===== config.mk =====
export PLATFORM = ihp-sg13g2
export DESIGN_NAME = alu_rr_sched
export DESIGN_NICKNAME = d
export VERILOG_FILES = /design/src/rtl/alu_pkg.sv /design/src/rtl/alu_core.sv /design/src/rtl/alu_rr_sched.sv
export SDC_FILE = /design/constraint.sdc
export NUM_CORES = 1
export LEC_CHECK = 0
export BUFFER_PORTS_ARGS = -buffer_cell sg13g2_buf_2
export CORE_UTILIZATION = 40
export DETAILED_ROUTE_END_ITERATION = 6
export PLACE_DENSITY = 0.75
export SYNTH_ARGS = -nofsm -noshare
export SYNTH_HDL_FRONTEND = slang
export SYNTH_SLANG_ARGS = --single-unit
export TNS_END_PERCENT = 5

===== constraint.sdc =====
create_clock -name CLK -period 1.9 [get_ports CLK]
set_clock_uncertainty 0.1 [all_clocks]
set_input_delay 0.095 -clock CLK [delete_from_list [all_inputs] [get_ports CLK]]
set_output_delay 0.095 -clock CLK [all_outputs]
set_load 0.02 [all_outputs]

===== src/rtl/alu_pkg.sv =====
// Shared types for the round-robin ALU scheduler.
// Opcode and scheduler state encodings plus counter width.
package alu_pkg;

  typedef enum logic [1:0] {
    ALU_ADD = 2'b00,
    ALU_SUB = 2'b01,
    ALU_AND = 2'b10,
    ALU_OR  = 2'b11
  } alu_op_e;

  typedef enum logic [1:0] {
    IDLE = 2'd0,
    EXEC = 2'd1,
    DONE = 2'd2
  } sched_state_e;

  localparam int OP_CNT_W = 16;

endpackage


===== src/rtl/alu_core.sv =====
// Combinational ALU: ADD/SUB/AND/OR with signed overflow.
// Shared datapath behind the round-robin scheduler.
module alu_core
  import alu_pkg::*;
#(
  parameter int DATA_W = 8
) (
  input  logic [DATA_W-1:0] a_i,
  input  logic [DATA_W-1:0] b_i,
  input  alu_op_e           op_i,
  output logic [DATA_W-1:0] y_o,
  output logic              ovf_o
);

  localparam int MSB = DATA_W - 1;

  always_comb begin
    y_o   = '0;
    ovf_o = 1'b0;
    unique case (op_i)
      ALU_ADD: begin
        y_o   = a_i + b_i;
        ovf_o = (a_i[MSB] == b_i[MSB]) &&
                (y_o[MSB] != a_i[MSB]);
      end
      ALU_SUB: begin
        y_o   = a_i - b_i;
        ovf_o = (a_i[MSB] != b_i[MSB]) &&
                (y_o[MSB] != a_i[MSB]);
      end
      ALU_AND: y_o = a_i & b_i;
      ALU_OR:  y_o = a_i | b_i;
      default: y_o = '0;
    endcase
  end

endmodule


===== src/rtl/alu_rr_sched.sv =====
// Round-robin scheduler sharing one ALU among NUM_REQ requesters.
// Define ALU_RR_SCHED_STATS_EN to enable the saturating OP_CNT counter.
module alu_rr_sched
  import alu_pkg::*;
#(
  parameter  int NUM_REQ = 4,
  parameter  int DATA_W  = 8,
  localparam int ID_W    = $clog2(NUM_REQ)
) (
  input  logic                      CLK,
  input  logic                      RST,
  input  logic [NUM_REQ-1:0]        REQ_VALID,
  output logic [NUM_REQ-1:0]        REQ_READY,
  input  logic [NUM_REQ*DATA_W-1:0] REQ_A,
  input  logic [NUM_REQ*DATA_W-1:0] REQ_B,
  input  logic [NUM_REQ*2-1:0]      REQ_OP,
  output logic                      RES_VALID,
  input  logic                      RES_READY,
  output logic [DATA_W-1:0]         RES_Y,
  output logic                      RES_OVF,
  output logic [ID_W-1:0]           RES_ID,
  output logic                      BUSY,
  output logic [OP_CNT_W-1:0]       OP_CNT
);

  sched_state_e      state_q, state_d;
  logic [ID_W-1:0]   ptr_q, gid_q, id_q;
  logic [DATA_W-1:0] a_q, b_q, y_q;
  alu_op_e           op_q;
  logic              ovf_q;
  logic [DATA_W-1:0] alu_y;
  logic              alu_ovf;
  logic              gnt_found;
  logic [ID_W-1:0]   gnt_idx;
  logic              fire, res_hs;

  // Search starts one past the last grant so every requester gets a turn.
  always_comb begin
    gnt_found = 1'b0;
    gnt_idx   = '0;
    for (int k = 1; k <= NUM_REQ; k++) begin
      if (!gnt_found &&
          REQ_VALID[(int'(ptr_q) + k) % NUM_REQ]) begin
        gnt_found = 1'b1;
        gnt_idx   = ID_W'((int'(ptr_q) + k) % NUM_REQ);
      end
    end
  end

  assign fire   = (state_q == IDLE) && gnt_found;
  assign res_hs = (state_q == DONE) && RES_READY;

  always_ff @(posedge CLK or posedge RST) begin
    if (RST) state_q <= IDLE;
    else     state_q <= state_d;
  end

  always_comb begin
    state_d = state_q;
    unique case (state_q)
      IDLE:    if (fire) state_d = EXEC;
      EXEC:    state_d = DONE;
      DONE:    if (res_hs) state_d = IDLE;
      default: state_d = IDLE;
    endcase
  end

  always_comb begin
    REQ_READY = '0;
    if (fire) REQ_READY[gnt_idx] = 1'b1;
    RES_VALID = (state_q == DONE);
    BUSY      = (state_q != IDLE);
  end

  always_ff @(posedge CLK or posedge RST) begin
    if (RST) begin
      ptr_q <= ID_W'(NUM_REQ - 1);
      gid_q <= '0;
      a_q   <= '0;
      b_q   <= '0;
      op_q  <= ALU_ADD;
      y_q   <= '0;
      ovf_q <= 1'b0;
      id_q  <= '0;
    end else if (fire) begin
      ptr_q <= gnt_idx;
      gid_q <= gnt_idx;
      a_q   <= REQ_A[gnt_idx*DATA_W +: DATA_W];
      b_q   <= REQ_B[gnt_idx*DATA_W +: DATA_W];
      op_q  <= alu_op_e'(REQ_OP[gnt_idx*2 +: 2]);
    end else if (state_q == EXEC) begin
      y_q   <= alu_y;
      ovf_q <= alu_ovf;
      id_q  <= gid_q;
    end
  end

  alu_core #(.DATA_W(DATA_W)) u_core (
    .a_i   (a_q),
    .b_i   (b_q),
    .op_i  (op_q),
    .y_o   (alu_y),
    .ovf_o (alu_ovf)
  );

  assign RES_Y   = y_q;
  assign RES_OVF = ovf_q;
  assign RES_ID  = id_q;

`ifdef ALU_RR_SCHED_STATS_EN
  logic [OP_CNT_W-1:0] cnt_q, cnt_d;

  always_comb begin
    cnt_d = cnt_q;
    if (res_hs && cnt_q != '1) cnt_d = cnt_q + 1'b1;
  end

  always_ff @(posedge CLK or posedge RST) begin
    if (RST) cnt_q <= '0;
    else     cnt_q <= cnt_d;
  end

  assign OP_CNT = cnt_q;
`else
  assign OP_CNT = '0;
`endif

endmodule


===== ihp-sg13g2_excerpts/config.mk =====
# From ihp-sg13g2/config.mk (excerpt)
# The design's config.mk overrides what is set with ?=.
export DONT_USE_CELLS += \
sg13g2_lgcp_1 \
sg13g2_sighold \
sg13g2_slgcp_1 \
sg13g2_dfrbp_2
export MIN_ROUTING_LAYER    ?= Metal2
export MAX_ROUTING_LAYER    ?= Metal5

===== ihp-sg13g2_excerpts/tech.lef =====
# From ihp-sg13g2/lef/sg13g2_tech.lef (excerpt)
LAYER Metal2
  TYPE ROUTING ;
  DIRECTION VERTICAL ;
  PITCH 0.48 ;
  WIDTH 0.20 ;
END Metal2
LAYER Metal3
  TYPE ROUTING ;
  DIRECTION HORIZONTAL ;
  PITCH 0.42 ;
  WIDTH 0.20 ;
END Metal3
LAYER Metal4
  TYPE ROUTING ;
  DIRECTION VERTICAL ;
  PITCH 0.48 ;
  WIDTH 0.20 ;
END Metal4
LAYER Metal5
  TYPE ROUTING ;
  DIRECTION HORIZONTAL ;
  PITCH 0.42 ;
  WIDTH 0.20 ;
END Metal5
# From ihp-sg13g2/lef/sg13g2_stdcell.lef (excerpt)
SITE CoreSite
  CLASS CORE ;
  SIZE 0.48 BY 3.78 ;
END CoreSite

===== ihp-sg13g2_excerpts/setRC.tcl =====
# From ihp-sg13g2/setRC.tcl (excerpt)
# Resistance in kohm and capacitance in pF, per um of wire. Final timing uses extracted values instead.
set_layer_rc -layer Metal2 -resistance 2.53519E-03 -capacitance 1.69121E-04
set_layer_rc -layer Metal3 -resistance 1.54329E-03 -capacitance 1.82832E-04
set_layer_rc -layer Metal4 -resistance 6.31424E-04 -capacitance 1.66454E-04
set_layer_rc -layer Metal5 -resistance 6.84051E-04 -capacitance 8.57431E-05
set_wire_rc -signal -resistance 2.07259E-03 -capacitance 1.73072E-04
set_wire_rc -clock -resistance 2.48603E-03 -capacitance 1.44812E-04

===== ihp-sg13g2_excerpts/cells.lib =====
/* Parts of the Liberty data used for synthesis and timing (excerpt, values as in the source).
   Cells: for some kinds of gate, the type with the most total area after synthesis of run 1. Some
   cells of the worst setup path after synthesis of run 1 are included. Some of that path's arcs
   have their delay table, in full. Of an arc's conditions, only those that set its delay on the
   path are kept. Other cells, attributes and tables are omitted. */
/* ihp-sg13g2/lib/sg13g2_stdcell_typ_1p20V_25C.lib */
library (sg13g2_stdcell_typ_1p20V_25C) {
  delay_model : table_lookup;
  capacitive_load_unit (1,pf);
  leakage_power_unit : "1pW";
  time_unit : "1ns";
  voltage_unit : "1V";
  nom_temperature : 25;
  nom_voltage : 1.2;
  operating_conditions (sg13g2_stdcell_typ_1p20V_25C) {
    process : 1;
    temperature : 25;
    voltage : 1.2;
  }
  lu_table_template (TIMING_DELAY_7x7ds1) {
    variable_1 : input_net_transition;
    variable_2 : total_output_net_capacitance;
  }
  cell (sg13g2_a221oi_1) {
    area : 14.5152;
    pin (Y) {
      direction : "output";
      function : "!((A1*A2)+(B1*B2)+C1)";
      timing () {
        related_pin : "B1";
        timing_sense : negative_unate;
        timing_type : combinational;
        when : "(A1 * !A2 * B2 * !C1)";
        cell_rise (TIMING_DELAY_7x7ds1) {
          index_1 ("0.0186, 0.0966, 0.174, 0.3294, 0.6408, 1.263, 2.5074");
          index_2 ("0.001, 0.0234, 0.039, 0.0648, 0.108, 0.18, 0.3");
          values ( \
            "0.0954356, 0.296232, 0.433787, 0.660945, 1.04095, 1.67418, 2.72955", \
            "0.122105, 0.32595, 0.464102, 0.691878, 1.0722, 1.70558, 2.76193", \
            "0.141586, 0.351917, 0.490416, 0.718543, 1.0994, 1.73289, 2.78956", \
            "0.169938, 0.40228, 0.54362, 0.772564, 1.15366, 1.78748, 2.84372", \
            "0.207464, 0.48954, 0.64349, 0.881386, 1.26593, 1.90095, 2.95675", \
            "0.254606, 0.618826, 0.801697, 1.06937, 1.4767, 2.12261, 3.17955", \
            "0.323366, 0.80188, 1.03714, 1.36095, 1.83484, 2.5348, 3.6255" \
          );
        }
      }
    }
    pin (A1) {
      direction : "input";
      capacitance : 0.00296655;
    }
    pin (A2) {
      direction : "input";
      capacitance : 0.00300247;
    }
    pin (B1) {
      direction : "input";
      capacitance : 0.00292453;
    }
    pin (B2) {
      direction : "input";
      capacitance : 0.00302059;
    }
    pin (C1) {
      direction : "input";
      capacitance : 0.0028559;
    }
  }
  cell (sg13g2_dfrbpq_1) {
    area : 48.9888;
    cell_leakage_power : 510.516;
    pin (Q) {
      direction : "output";
      function : "IQ";
      timing () {
        related_pin : "CLK";
        timing_sense : non_unate;
        timing_type : rising_edge;
        cell_rise (TIMING_DELAY_7x7ds1) {
          index_1 ("0.0186, 0.0966, 0.174, 0.3294, 0.6408, 1.263, 2.5074");
          index_2 ("0.001, 0.0234, 0.039, 0.0648, 0.108, 0.18, 0.3");
          values ( \
            "0.156312, 0.221556, 0.264872, 0.336742, 0.456284, 0.655461, 0.98727", \
            "0.193883, 0.259702, 0.303134, 0.374646, 0.494267, 0.693571, 1.02603", \
            "0.219552, 0.28525, 0.328671, 0.400172, 0.519756, 0.718981, 1.05283", \
            "0.258003, 0.323679, 0.367198, 0.438686, 0.558207, 0.75734, 1.0894", \
            "0.313349, 0.378983, 0.422406, 0.494019, 0.613563, 0.812697, 1.14462", \
            "0.389671, 0.455303, 0.498808, 0.570266, 0.689911, 0.889149, 1.22102", \
            "0.492522, 0.55849, 0.601935, 0.673454, 0.793027, 0.992345, 1.32417" \
          );
        }
      }
    }
    pin (CLK) {
      direction : "input";
      capacitance : 0.00276968;
    }
    pin (D) {
      direction : "input";
      capacitance : 0.00141962;
    }
    pin (RESET_B) {
      direction : "input";
      capacitance : 0.00508666;
    }
    ff (IQ,IQN) {
      clear : "RESET_B'";
      clocked_on : "CLK";
      next_state : "D";
    }
  }
  cell (sg13g2_mux4_1) {
    area : 38.1024;
    cell_leakage_power : 464.975;
    pin (X) {
      direction : "output";
      function : "(A0*(!S0*!S1))+(A1*(S0*!S1))+(A2*(!S0*S1))+(A3*(S0*S1))";
    }
    pin (A0) {
      direction : "input";
      capacitance : 0.0027824;
    }
    pin (A1) {
      direction : "input";
      capacitance : 0.00275974;
    }
    pin (A2) {
      direction : "input";
      capacitance : 0.00278105;
    }
    pin (A3) {
      direction : "input";
      capacitance : 0.00284281;
    }
    pin (S0) {
      direction : "input";
      capacitance : 0.00824878;
    }
    pin (S1) {
      direction : "input";
      capacitance : 0.00501805;
    }
  }
  cell (sg13g2_o21ai_1) {
    area : 9.072;
    cell_leakage_power : 126.64;
    pin (Y) {
      direction : "output";
      function : "!((A1+A2)*B1)";
      timing () {
        related_pin : "A1";
        timing_sense : negative_unate;
        timing_type : combinational;
        cell_fall (TIMING_DELAY_7x7ds1) {
          index_1 ("0.0186, 0.0966, 0.174, 0.3294, 0.6408, 1.263, 2.5074");
          index_2 ("0.001, 0.0234, 0.039, 0.0648, 0.108, 0.18, 0.3");
          values ( \
            "0.0463427, 0.141384, 0.206096, 0.312835, 0.491527, 0.788969, 1.28459", \
            "0.0732122, 0.176555, 0.241735, 0.348663, 0.527427, 0.824863, 1.32033", \
            "0.089886, 0.206298, 0.274053, 0.382101, 0.560917, 0.858647, 1.35448", \
            "0.11147, 0.254549, 0.329951, 0.444608, 0.626838, 0.925009, 1.42063", \
            "0.137592, 0.328458, 0.419869, 0.550991, 0.749079, 1.05726, 1.55546", \
            "0.166737, 0.433131, 0.552685, 0.716619, 0.949946, 1.29328, 1.81636", \
            "0.199399, 0.565233, 0.732938, 0.954609, 1.25187, 1.66783, 2.264" \
          );
        }
      }
    }
    pin (A1) {
      direction : "input";
      capacitance : 0.00337155;
    }
    pin (A2) {
      direction : "input";
      capacitance : 0.0033406;
    }
    pin (B1) {
      direction : "input";
      capacitance : 0.00320963;
    }
  }
}

* After elaboration in Yosys (flattened, before gate mapping)
Index checks and enable logic that the tools add are counted.
Storage, ports and cells: register bits 35, input bits 79, output and inout bits 33, word-level logic and storage cells 90
Operators by class: add/subtract/negate cells 6, magnitude comparators 6, equal/unequal tests 11, shift-type cells 3, mux-type cells 28, bitwise logic cells 7, reductions and logical operators 20
Operators with widths (number):
- $shiftx A32 B6 Y8 | 2
- $pmux W8 S4 | 1
- $lt A3 B4 Y1 const B | 4
- $mux W1 | 13
- $mux W2 | 6
- $add A8 B8 Y8 | 1
- $and A8 B8 Y8 | 1
- $bmux W1 S2 | 4
- $logic_and A1 B1 Y1 | 8
- $or A8 B8 Y8 | 1
- $reduce_or A2 Y1 | 4
- $shiftx A8 B4 Y2 | 1
- $sub A8 B8 Y8 | 1
- $eq A2 B2 Y1 const B | 3
- $pmux W2 S3 | 1
- $add A2 B1 Y2 const B | 2
- $add A2 B2 Y2 const B | 2
- $and A1 B1 Y1 const A | 4
- $eq A2 B1 Y1 const B | 2
- $logic_not A2 Y1 | 2
- $mux W4 | 1
- $reduce_and A2 Y1 | 2
- $logic_not A1 Y1 | 3
- $lt A2 B3 Y1 const B | 1
- other kinds (9) | 11

* Depth between registers and ports, before layout
Gate-level depths: netlist of run 1.
depth in word-level cells 21, mapped depth 9, mapped depth without buffers 8

* By module
From an unflattened synthesis of run 1, not the netlist that was laid out.
Unflattened totals: cell total of the unflattened synthesis 323, area, all modules 5245.3 µm²
By module, submodules not included:
- alu_rr_sched | instances 1, cells each 143, area each 3519.9 µm²
- alu_core | instances 1, cells each 180, area each 1725.3 µm²

* Least setup slack after synthesis of run 1
No wires, ideal clock.
kind register to register, start register a_q[1], end register y_q[7] (netlist: RES_Y[7]), arrival time 1.204 ns, data required time 1.670 ns, path slack 0.466 ns, stages on the path, launching flop included 10, path buffers 1, period minus slack after synthesis 1.434 ns, cell sequence dfrbpq_1 -> buf_16 -> nand2b_1 -> a221oi_1 -> o21ai_1 -> and2_2 -> o21ai_1 -> xor2_1 -> a221oi_1 -> a22oi_1
On the way: longest elaborated chain between the ends 2, elaborated cells on any way between the ends 3, classes of those cells 2 x add/sub; 1 x mux
RTL lines:
- from (decl) | RTL line alu_rr_sched.sv:28 | logic [DATA_W-1:0] a_q, b_q, y_q;
- from (signal assigned) | RTL line alu_rr_sched.sv:88 | a_q <= REQ_A[gnt_idx*DATA_W +: DATA_W];
- $sub A8 B8 Y8 / $add A8 B8 Y8 (equally long branches) | RTL line alu_core.sv:27, alu_core.sv:22
- $pmux W8 S4 (*) | RTL line alu_core.sv:20 | unique case (op_i)
- to (signal assigned) | RTL line alu_rr_sched.sv:92 | y_q <= alu_y;
- to (decl) | RTL line alu_rr_sched.sv:28
Every way passes the cells marked *; elsewhere a longest branch is shown, timed or not. A chain may end at the register's enable or synchronous reset.

* Worst setup path after layout of run 1
start register state_q[0], end output port REQ_READY[2]
On the way: longest elaborated chain between the ends 3
RTL lines:
- from (decl) | RTL line alu_rr_sched.sv:26 | sched_state_e state_q, state_d;
- from (signal assigned) | RTL line alu_rr_sched.sv:55 | else state_q <= state_d;
- $logic_not A2 Y1 | RTL line alu_rr_sched.sv:50 | assign fire = (state_q == IDLE) && gnt_found;
- $logic_and A1 B1 Y1 | RTL line alu_rr_sched.sv:50
- $mux W4 | RTL line alu_rr_sched.sv:70 | if (fire) REQ_READY[gnt_idx] = 1'b1;
- to (decl) | RTL line alu_rr_sched.sv:13 | output logic [NUM_REQ-1:0] REQ_READY,
No other way between the ends.

* Cells and area after synthesis of run 1, for the excerpt's cell types
Cells by type:
- dfrbpq_1 | number 35, area 1714.6 µm²
- mux4_1 | number 18, area 685.8 µm²
- o21ai_1 | number 42, area 381.0 µm²
- a221oi_1 | number 10, area 145.2 µm²
- types not in the excerpt (29) | number 215, area 2090.0 µm²
- all cells | number 320, area 5016.6 µm²

* Worst setup path after synthesis of run 1, arc by arc
No wires, ideal clock.
Launch: kind register to register, clock arrival at the launching flip-flop 0.0000 ns
Arc by arc:
- dfrbpq_1 | arc CLK->Q, edges rise->rise, input slew 0.0000 ns, load capacitance 0.0197 pF, arc delay 0.2017 ns, output arrival 0.2017 ns
- buf_16 | arc A->X, edges rise->rise, input slew 0.0889 ns, load capacitance 0.0369 pF, arc delay 0.0971 ns, output arrival 0.2988 ns
- nand2b_1 | arc B->Y, edges rise->fall, input slew 0.0263 ns, load capacitance 0.0029 pF, arc delay 0.0484 ns, output arrival 0.3472 ns
- a221oi_1 | arc B1->Y, edges fall->rise, input slew 0.0332 ns, load capacitance 0.0099 pF, arc delay 0.1808 ns, output arrival 0.5280 ns
- o21ai_1 | arc A1->Y, edges rise->fall, input slew 0.1919 ns, load capacitance 0.0054 pF, arc delay 0.1156 ns, output arrival 0.6436 ns
- and2_2 | arc B->X, edges fall->fall, input slew 0.0706 ns, load capacitance 0.0149 pF, arc delay 0.1207 ns, output arrival 0.7642 ns
- o21ai_1 | arc A1->Y, edges fall->rise, input slew 0.0394 ns, load capacitance 0.0119 pF, arc delay 0.1512 ns, output arrival 0.9154 ns
- xor2_1 | arc A->X, edges rise->fall, input slew 0.1535 ns, load capacitance 0.0029 pF, arc delay 0.0970 ns, output arrival 1.0125 ns
- a221oi_1 | arc B1->Y, edges fall->rise, input slew 0.0566 ns, load capacitance 0.0031 pF, arc delay 0.1272 ns, output arrival 1.1397 ns
- a22oi_1 | arc B2->Y, edges rise->fall, input slew 0.1095 ns, load capacitance 0.0014 pF, arc delay 0.0644 ns, output arrival 1.2041 ns
End of the path: arrival time 1.2041 ns, data required time 1.6700 ns, path slack 0.4659 ns

==> results_dict.tcl, run 1 <==
set metrics [dict create \
    outcome "completed" \
    io_pins 112 \
    clk_pin_slew_ns 0.04 \
    grt_pass1_wl_mm 17.6 \
    cts.sinks 35 \
    gr-total-overflow 0 \
    dr.pass1.iters 4 \
    avgSynthCellArea_um2 15.7 \
    die_w_um 147 \
    taps 0 \
    tritoncts "done" \
    wl_per_cell_um 25.3 \
    synth.most_common_cell "o21ai_1" \
    tightest_slew_ns 0.362 \
    antenna_left 0 \
    post_synth_num_cell_types 33 \
    numCtsBuffers 9 \
    hp-class "primary input to flop" \
    cp_max_fo 8 \
    antenna_found_initial 0 \
    hold_viol 0 \
    synthFlopType "dfrbpq_1" \
    numPortBuffers 95 \
    ir_drop_mv 5.25 \
    fin_crit_ns 1.59 \
    area_growth_pct 21.6 \
    cts_resized 0 \
    end_kind "primary output" \
    fin_crit_sh_pct 83.5 \
    fin_ws_ns 0.314 \
    wl_metal3_mm 5.71 \
    htree_levels 3 \
    synth_warnings 1 \
    p_per_area_mw_per_mm2 775 \
    total_power_mw 4.73 \
    rsz0062_at_grt "false" \
    n_antenna_cell 0 \
    synth.area.top_cells "dfrbpq_1, mux4_1, o21ai_1" \
    final_layout_size_suffix_gt1_share_pct 25.0 \
    chipHeight_um 147 \
    clock_latency_ns 0.22 \
    root_buffer "buf_4" \
    cp.arrival_ns 1.39 \
    fillCellCount 723 \
    synth_top_area_share_pct 34.2 \
    final_nets 524 \
    hpwl_mm 9.44 \
    syn_inst 320 \
    core_area_mm2 0.0122 \
    wl_metal2_mm 5.45 \
    crit_required_ns 1.70 \
    postCtsSetupBuffers 0 \
    setup_viol 0 \
    initial_core_util_pct 41.1 \
    first_iter_violations 131 \
    die-area_mm2 0.0216 \
    vias 2605 \
    drv_slew 0 \
    yosysSeqAreaShare_pct 34.2 \
    drt-total-wl_mm 11.3 \
    register_area_mm2 0.00171 \
    pre_cts_ws_ns 0.387 \
    r2r_cells 9 \
    metal4_length_um 158 \
    ctsLongestPathBuffers 2 \
    fin_hold_ws_ns 0.111 \
    synth_seq_cells 35 \
    tns_ns 0 \
    grt_max_degree 9 \
    detail_route.vias_per_cell 5.81 \
    drv_fanout 0 \
    gp_congestion 0.645 \
    drv_cap 0 \
    grt_pass1_vias 2720 \
    drc_errors 0 \
    synth_area_mm2 0.00502 \
    max-slew-margin-rel_pct 85.5 \
    multi_input_area_mm2 0.00283 \
    p_leak_nw 414 \
    fp-row-count 29 \
    synth.largest_area_cell "dfrbpq_1" \
    max_freq_ghz 0.631 \
    hold_depth 3 \
    yosys-top-cells-count "o21ai_1, dfrbpq_1, nand2_1" \
    grt_use_total_pct 7.20 \
    crit_type "flop to primary output" \
    cp-start-kind "flop" \
]
cells by family after synthesis:
logic type                after synthesis  share of synthesized area [%]
DFF                                    35                           34.2
AOI/OAI and AO/OA                      85                           17.4
muxes                                  33                           19.1
other                                   1                          0.145
xor gates and xnor gates               10                           2.89
and+or+nand+nor                       102                           17.1
buffers and inverters                  54                           9.19
sequential cells by signal, summed over array words and instances (netlist names):
name and cells:
RES_ID 2, RES_Y 8, b_q 8, op_q 2, a_q 8, gid_q 2, RES_OVF 1, ptr_q 2
state_q 2
path summary, 6_finish.rpt:
path	slack, ns	endpoint	from
min reg2reg	0.19	RES_Y[2]	RES_Y[2]
min	0.11	b_q[7]	REQ_B[31]
max	0.31	REQ_READY[2]	state_q[0]
max in group asynchronous	1.11	a_q[6]	RST
max reg2reg	0.35	RES_Y[7]	a_q[2]
min in group asynchronous	0.12	state_q[0]	RST
metal layers:
layer	track usage (%)	share of wire, %	up-vias
Metal5	0	0	-
Metal4	0.0427	1.4	0
Metal3	12.6	50	39
Metal2	16.6	48	1168
Metal1	-	-	1398
where the power goes:
part / switching [mW] / internal [mW]
Sequential: 0.219 / 1.53
Clock: 0.171 / 0.181
Combinational: 1.33 / 1.29
cell type report:
| cell class | count | area share [%] |
|---|---|---|
| Multi-Input combinational cell | 230 | 46.5 |
| Sequential cell | 35 | 28.1 |
| Timing Repair Buffer | 135 | 19.3 |
| Clock buffer | 9 | 2.14 |
| Tie cell | 16 | 1.90 |
| Inverter | 18 | 1.64 |
| Clock inverter | 5 | 0.446 |
cells in the final DEF (no fill, tap or decap):
cell,Yosys,routed
a21o_1,9,9
a21oi_1,17,17
a21oi_2,1,1
a221oi_1,10,10
a22oi_1,6,6
and2_1,5,5
and2_2,1,1
and3_1,1,1
buf_1,28,36
buf_2,3,96
buf_4,1,11
dfrbpq_1,35,35
dlygate4sd3_1,0,1
inv_1,17,22
inv_2,1,1
mux2_1,15,15
mux4_1,18,18
nand2_1,31,31
nand2b_1,9,9
nand3_1,3,3
nand3b_1,2,2
nor2_1,22,22
nor2b_1,9,9
nor2b_2,2,2
nor3_1,7,7
nor4_1,2,2
o21ai_1,42,42
or2_1,7,7
or3_1,1,1
tielo,1,16
xnor2_1,3,3
xor2_1,7,7
worst max-delay path: stages (launching register included):
cell      delay [ns]
dfrbpq_1        0.20
or2_1           0.14
a21oi_1         0.28
buf_1           0.20
nand2_1         0.13
nor2_1          0.09
buf_2           0.12
through the flow:
step / utilization [%] / cell area (um^2) / cells
after floorplan: - / 5130 / 335
after global placement: 48.5 / 5930 / 433
after detailed placement: 48.5 / 5930 / 433
after CTS: 50.0 / 6100 / 448
after global routing: 50.0 / 6100 / 448
final: 50.0 / 6100 / 448
timing repair:
action / CTS / global route
endpoints found under the setup margin: 0 / 0
endpoints found under the hold margin: 1 / 0
hold buffers: 1 / 0
Note: power is estimated with default switching activity, not from simulation.
==> inputs of run 2 (changes only) <==
==> constraint.sdc (replaced) <==
create_clock -name CLK -period 1.5 [get_ports CLK]
set_clock_uncertainty 0.1 [all_clocks]
set_input_delay 0.075 -clock CLK [delete_from_list [all_inputs] [get_ports CLK]]
set_output_delay 0.075 -clock CLK [all_outputs]
set_load 0.02 [all_outputs]
==> run 2 against run 1 <==
Effect of this change: count of clock-buffer cells in the layout stayed put; sequential power increased by 29%; hold slack got worse by 0.032 ns; worst setup slack lost 0.25 ns; first-iteration DRC count shrank 4.6%; highest routed layer unchanged; sequential cell count unchanged; critical path depth grew 2; largest cell class unchanged; largest power group unchanged.
==> results_dict.tcl, run 2 (synthesized netlist as in run 1, its figures left out) <==
set metrics [dict create \
    setup_viol 0 \
    pre_cts_ws_ns 0.00624 \
    r2r_cells 8 \
    fin_hold_ws_ns 0.0785 \
    global_route.peak_usage_layer "Metal2" \
    detail_route.vias_per_cell 5.69 \
    tritoncts "done" \
    drc_errors 0 \
    r2r_slack_ns 0.06 \
    die-area_mm2 0.0216 \
    ir_drop_mv 10.5 \
    core_area_mm2 0.0122 \
    max_freq_ghz 0.695 \
    drv_fanout 0 \
    gr-total-overflow 0 \
    grt_use_metal3_pct 12.8 \
    grt_max_degree 9 \
    crit_type "flop to flop" \
    drv_slew 0 \
    n_antenna_cell 0 \
    fin_util_pct 51.0 \
    max-slew-margin-rel_pct 86.5 \
    hold_viol 0 \
    drt-total-wl_mm 10.6 \
    dr.pass1.iters 4 \
    cp_max_fo 6 \
    worstReg2RegEnd "RES_Y[7]" \
    htree_levels 3 \
    total_power_mw 6.08 \
    ctsLongestPathBuffers 2 \
    io_pins 112 \
    gp_congestion 0.614 \
    tightest_slew_ns 0.338 \
    end_kind "flop" \
    grt_pass1_wl_mm 16.5 \
    hp-class "primary input to async pin" \
    fin_crit_ns 1.44 \
    antenna_left 0 \
    final_nets 530 \
    numPortBuffers 95 \
    clk_pin_slew_ns 0.04 \
    initial_core_util_pct 41.1 \
    taps 0 \
    chipHeight_um 147 \
    clock_latency_ns 0.23 \
    wl_per_cell_um 23.4 \
    final_layout_size_suffix_gt1_share_pct 28.0 \
    p_leak_nw 408 \
    cp-start-kind "flop" \
    fin_ws_ns 0.0615 \
    root_buffer "buf_4" \
    outcome "completed" \
    grt_pass1_vias 2724 \
    most-common-layout-cells "buf_2, o21ai_1, buf_1" \
    fin_crit_sh_pct 95.9 \
    antenna_found_initial 0 \
    grtUsagemetal2_pct 14.1 \
    first_iter_violations 125 \
    crit_required_ns 1.50 \
    r2r-start "a_q[1]" \
    drv_cap 0 \
    die_w_um 147 \
    cp.arrival_ns 1.44 \
    use_metal4_pct 0 \
    rsz0062_at_grt "true" \
    area_growth_pct 24.0 \
    layoutNonFillerInstCount 454 \
    hpwl_mm 9.01 \
    fp-row-count 29 \
    grt_use_total_pct 6.70 \
    numCtsBuffers 9 \
    final_common_cell "buf_2" \
    place_inst 435 \
    p_per_area_mw_per_mm2 976 \
    cts.sinks 35 \
    vias 2582 \
]
run 2: cell types whose count changed in the layout (fill, tap and decap cells not counted), sizes merged:
cell,delta
buf,+6
run 2: layout make-up:
| type | count | area (um^2) |
|---|---|---|
| clock buffers | 9 | 131 |
| clock inverters | 5 | 27.2 |
| fillers | 718 | 5990 |
| inverters | 18 | 102 |
| multi-input cells | 230 | 2860 |
| flip-flops and latches | 35 | 1720 |
| tie cells | 16 | 116 |
| repair buffers | 141 | 1260 |
run 2: worst max-delay path by stage:
stage / endpoint / cells past startpoint / from
3_5_place_dp: RES_Y[7] / 8 / a_q[2]
6_report: RES_Y[7] / 8 / a_q[1]
5_1_grt: RES_Y[6] / 8 / a_q[0]
2_1_floorplan: RES_Y[7] / 9 / a_q[1]
4_1_cts: RES_Y[7] / 8 / a_q[2]
3_3_place_gp: RES_Y[2] / 9 / a_q[1]
run 2: power by group:
group,switching (mW),internal [mW]
clock,0.211,0.229
combinational,1.66,1.73
sequential,0.297,1.95
total,2.17,3.91
run 2: per-layer routing:
layer | part of all wire (%) | vias to the layer above | routed length (um)
Metal1 | - | 1416 | -
Metal2 | 46 | 1149 | 4850
Metal3 | 53 | 17 | 5660
Metal4 | 1.1 | 0 | 119
Metal5 | 0 | - | 0
run 2: metrics by stage:
| step | instance area, um^2 | TNS, ns |
|---|---|---|
| 5_1_grt | 6220 | -0.0498 |
| 2_1_floorplan | 5130 | 0 |
| 4_1_cts | 6150 | 0 |
| 6_report | 6220 | 0 |
| 3_5_place_dp | 5970 | 0 |
| 3_3_place_gp | 5970 | 0 |
run 2: critical path, cell delays in order, from the launching register on:
cell and delay, ns:
dfrbpq_2 0.21, or2_1 0.13, a221oi_1 0.22, o21ai_1 0.16, a22oi_1 0.10, or3_1 0.14
xor2_1 0.12, nand2_1 0.06, a22oi_1 0.08
run 2: what timing repair did:
action / 4_1_cts / 5_1_grt
resized for setup: 0 / 13
endpoints found under the setup margin: 1 / 15
pin swaps: 1 / 9
setup buffers: 1 / 3
endpoints found under the hold margin: 1 / 0
hold buffers: 1 / 0
==> inputs of run 3 (changes only) <==
--- a/config.mk
+++ b/config.mk
@@ -5,10 +5,11 @@
 export SDC_FILE = /design/constraint.sdc
 export NUM_CORES = 1
 export LEC_CHECK = 0
-export BUFFER_PORTS_ARGS = -buffer_cell sg13g2_buf_2
+export ABC_AREA = 1
 export CORE_UTILIZATION = 40
 export DETAILED_ROUTE_END_ITERATION = 6
-export PLACE_DENSITY = 0.75
+export DONT_BUFFER_PORTS = 1
+export PLACE_DENSITY = 0.65
 export SYNTH_ARGS = -nofsm -noshare
 export SYNTH_HDL_FRONTEND = slang
 export SYNTH_SLANG_ARGS = --single-unit
==> run 3 against run 2 <==
Effect of this change: the flow now finishes with violations (negative setup slack); non-clock buffer count rose by 4; global-route usage up 2.4 points; core utilization increased by 7.7 points; via count up 29%; design area is 10% higher; area after synthesis decreased by 1.8%; die area decreased by 1.4%; cell count rose by 24%; largest cell class unchanged; highest routed layer is now Metal5.
==> results_dict.tcl, run 3 <==
set metrics [dict create \
    final_layout_size_suffix_gt1_share_pct 14.2 \
    most-common-layout-cells "nand2_1, dlygate4sd3_1, inv_1" \
    die-area_mm2 0.0213 \
    cp-start-kind "flop" \
    fin_crit_ns 1.78 \
    cp.arrival_ns 1.78 \
    hpwl_mm 9.73 \
    crit_required_ns 1.50 \
    final_common_cell "nand2_1" \
    drv_fanout 0 \
    max_freq_ghz 0.562 \
    antenna_found_initial 0 \
    r2r_cells 16 \
    rsz0062_at_grt "true" \
    r2r-start "ptr_q[0]" \
    grt_use_total_pct 9.13 \
    tritoncts "done" \
    tightest_slew_ns 0.339 \
    die_w_um 146 \
    dpl_cell_area_mm2 0.00536 \
    synth.area.top_cells "dfrbpq_1, nand2_1, a21oi_1" \
    final_nets 637 \
    n_antenna_cell 0 \
    drv_slew 0 \
    crit_start "ptr_q[0]" \
    synth_top_area_share_pct 34.8 \
    drt-total-wl_mm 14.4 \
    yosys-top-cells-count "nand2_1, inv_1, a21oi_1" \
    taps 0 \
    cts.sinks 35 \
    syn_inst 415 \
    avgSynthCellArea_um2 11.9 \
    grt_pass1_wl_mm 21.7 \
    root_buffer "buf_4" \
    vias 3319 \
    clk_pin_slew_ns 0.04 \
    initial_core_util_pct 42.2 \
    design_area_mm2 0.00685 \
    cp_max_fo 6 \
    ctsLongestPathBuffers 2 \
    crit_type "flop to flop" \
    synth_seq_cells 35 \
    hold_viol 0 \
    fin_ws_ns -0.280 \
    worstReg2RegEnd "b_q[1]" \
    synth.largest_area_cell "dfrbpq_1" \
    clock_latency_ns 0.22 \
    numPortBuffers 0 \
    grt_max_degree 9 \
    drv_cap 0 \
    numCtsBuffers 9 \
    synthFlopType "dfrbpq_1" \
    max-slew-margin-rel_pct 86.5 \
    end_kind "flop" \
    area_growth_pct 39.1 \
    hp-class "primary input to flop" \
    io_pins 112 \
    yosysSeqAreaShare_pct 34.8 \
    chipHeight_um 146 \
    r2r_slack_ns -0.28 \
    drc_errors 0 \
    gr-total-overflow 0 \
    fp-row-count 28 \
    synth.most_common_cell "nand2_1" \
    post_synth_num_cell_types 29 \
    synth_area_mm2 0.00493 \
    wl_per_cell_um 25.5 \
    pre_cts_ws_ns -0.138 \
    violations "negative setup slack" \
    first_iter_violations 280 \
    antenna_left 0 \
    fin_hold_ws_ns 0.0267 \
    gp_congestion 0.614 \
    core_area_mm2 0.0117 \
    detail_route.vias_per_cell 5.90 \
    crit_end "b_q[1]" \
    setup_viol 22 \
    synth_warnings 1 \
    htree_levels 3 \
    grt_pass1_vias 3162 \
    fin_crit_sh_pct 119 \
    outcome "finished, violations left" \
    dr.pass1.iters 5 \
]
==> run 3: cell count changes after synthesis, moves of 7 or more <==
cell,delta
nor2_1,+16
and3_1,+10
o21ai_1,-19
inv_1,+38
nand2_2,+11
a221oi_1,-8
nand3_1,+9
a21o_1,-8
nand2_1,+66
a22oi_1,+15
a21oi_1,+26
mux4_1,-18
or2_1,-7
mux2_1,-14
==> run 3: final cells by class <==
type	count	area, um^2
Fill cell	644	4830
Multi-Input combinational cell	292	2670
Timing Repair Buffer	145	1830
Sequential cell	35	1720
Inverter	59	341
Clock buffer	11	145
Tie cell	16	116
Clock inverter	5	27.2
==> run 3: worst min path at each step <==
stage	startpoint	endpoint	slack [ns]	depth (start not counted)
6_report	REQ_B[9]	b_q[1]	0.03	4
5_1_grt	REQ_A[15]	a_q[7]	0.006	4
4_1_cts	REQ_A[23]	a_q[7]	0.0001	4
3_5_place_dp	RES_READY	state_q[1]	0.12	2
2_1_floorplan	RES_READY	state_q[1]	0.1	2
3_3_place_gp	RES_READY	state_q[1]	0.11	2
==> run 3: kinds of logic after synthesis <==
kind of cell	count (synthesis)	share of synthesized area (%)
multiplexers	1	0.368
flip-flops	35	34.8
buffers and inverters	87	12.2
AO/OA/AOI/OAI	90	17.6
other	1	0.147
AND/OR/NAND/NOR	192	32.2
XOR/XNOR	9	2.65
==> run 3: repair_timing <==
| action | CTS | global route |
|---|---|---|
| setup endpoints to repair | 26 | 28 |
| hold buffers | 70 | 1 |
| endpoints found under the hold margin | 19 | 1 |
| pin swaps | 3 | 9 |
| resized for setup | 12 | 23 |
| setup buffers | 4 | 1 |
==> run 3: routing by layer <==
metal,wire [um],GRT usage (%),up-vias
Metal2,7420,23.9,1565
Metal1,-,-,1620
Metal3,6110,13.6,131
Metal5,36,0,-
Metal4,802,0.368,3
==> run 3: worst max-delay path: stages, from the launching register on <==
cell      delay (ns)
dfrbpq_2        0.22
buf_2           0.11
o21ai_1         0.08
nand2_1         0.05
nor2b_2         0.14
nand2_2         0.08
o21ai_1         0.10
nand2_1         0.08
nand2_2         0.05
inv_2           0.04
nor2_2          0.09
buf_1           0.14
buf_2           0.13
nand2_1         0.07
o21ai_1         0.05
nor2b_1         0.06
a22oi_1         0.07
==> run 3: per-stage QoR <==
| step | utilization [%] | instances | setup TNS [ns] |
|---|---|---|---|
| 2_1_floorplan | - | 430 | 0 |
| 3_3_place_gp | 45.9 | 471 | -1.58 |
| 3_5_place_dp | 45.9 | 471 | -2.06 |
| 4_1_cts | 57.6 | 561 | -4.07 |
| 5_1_grt | 58.6 | 563 | -8.37 |
| 6_report | 58.6 | 563 | -5.20 |
Power of run 3 is left out: the tool's default activity adds up to more than one toggle a clock period on the data nets, which glitch-free logic cannot reach.
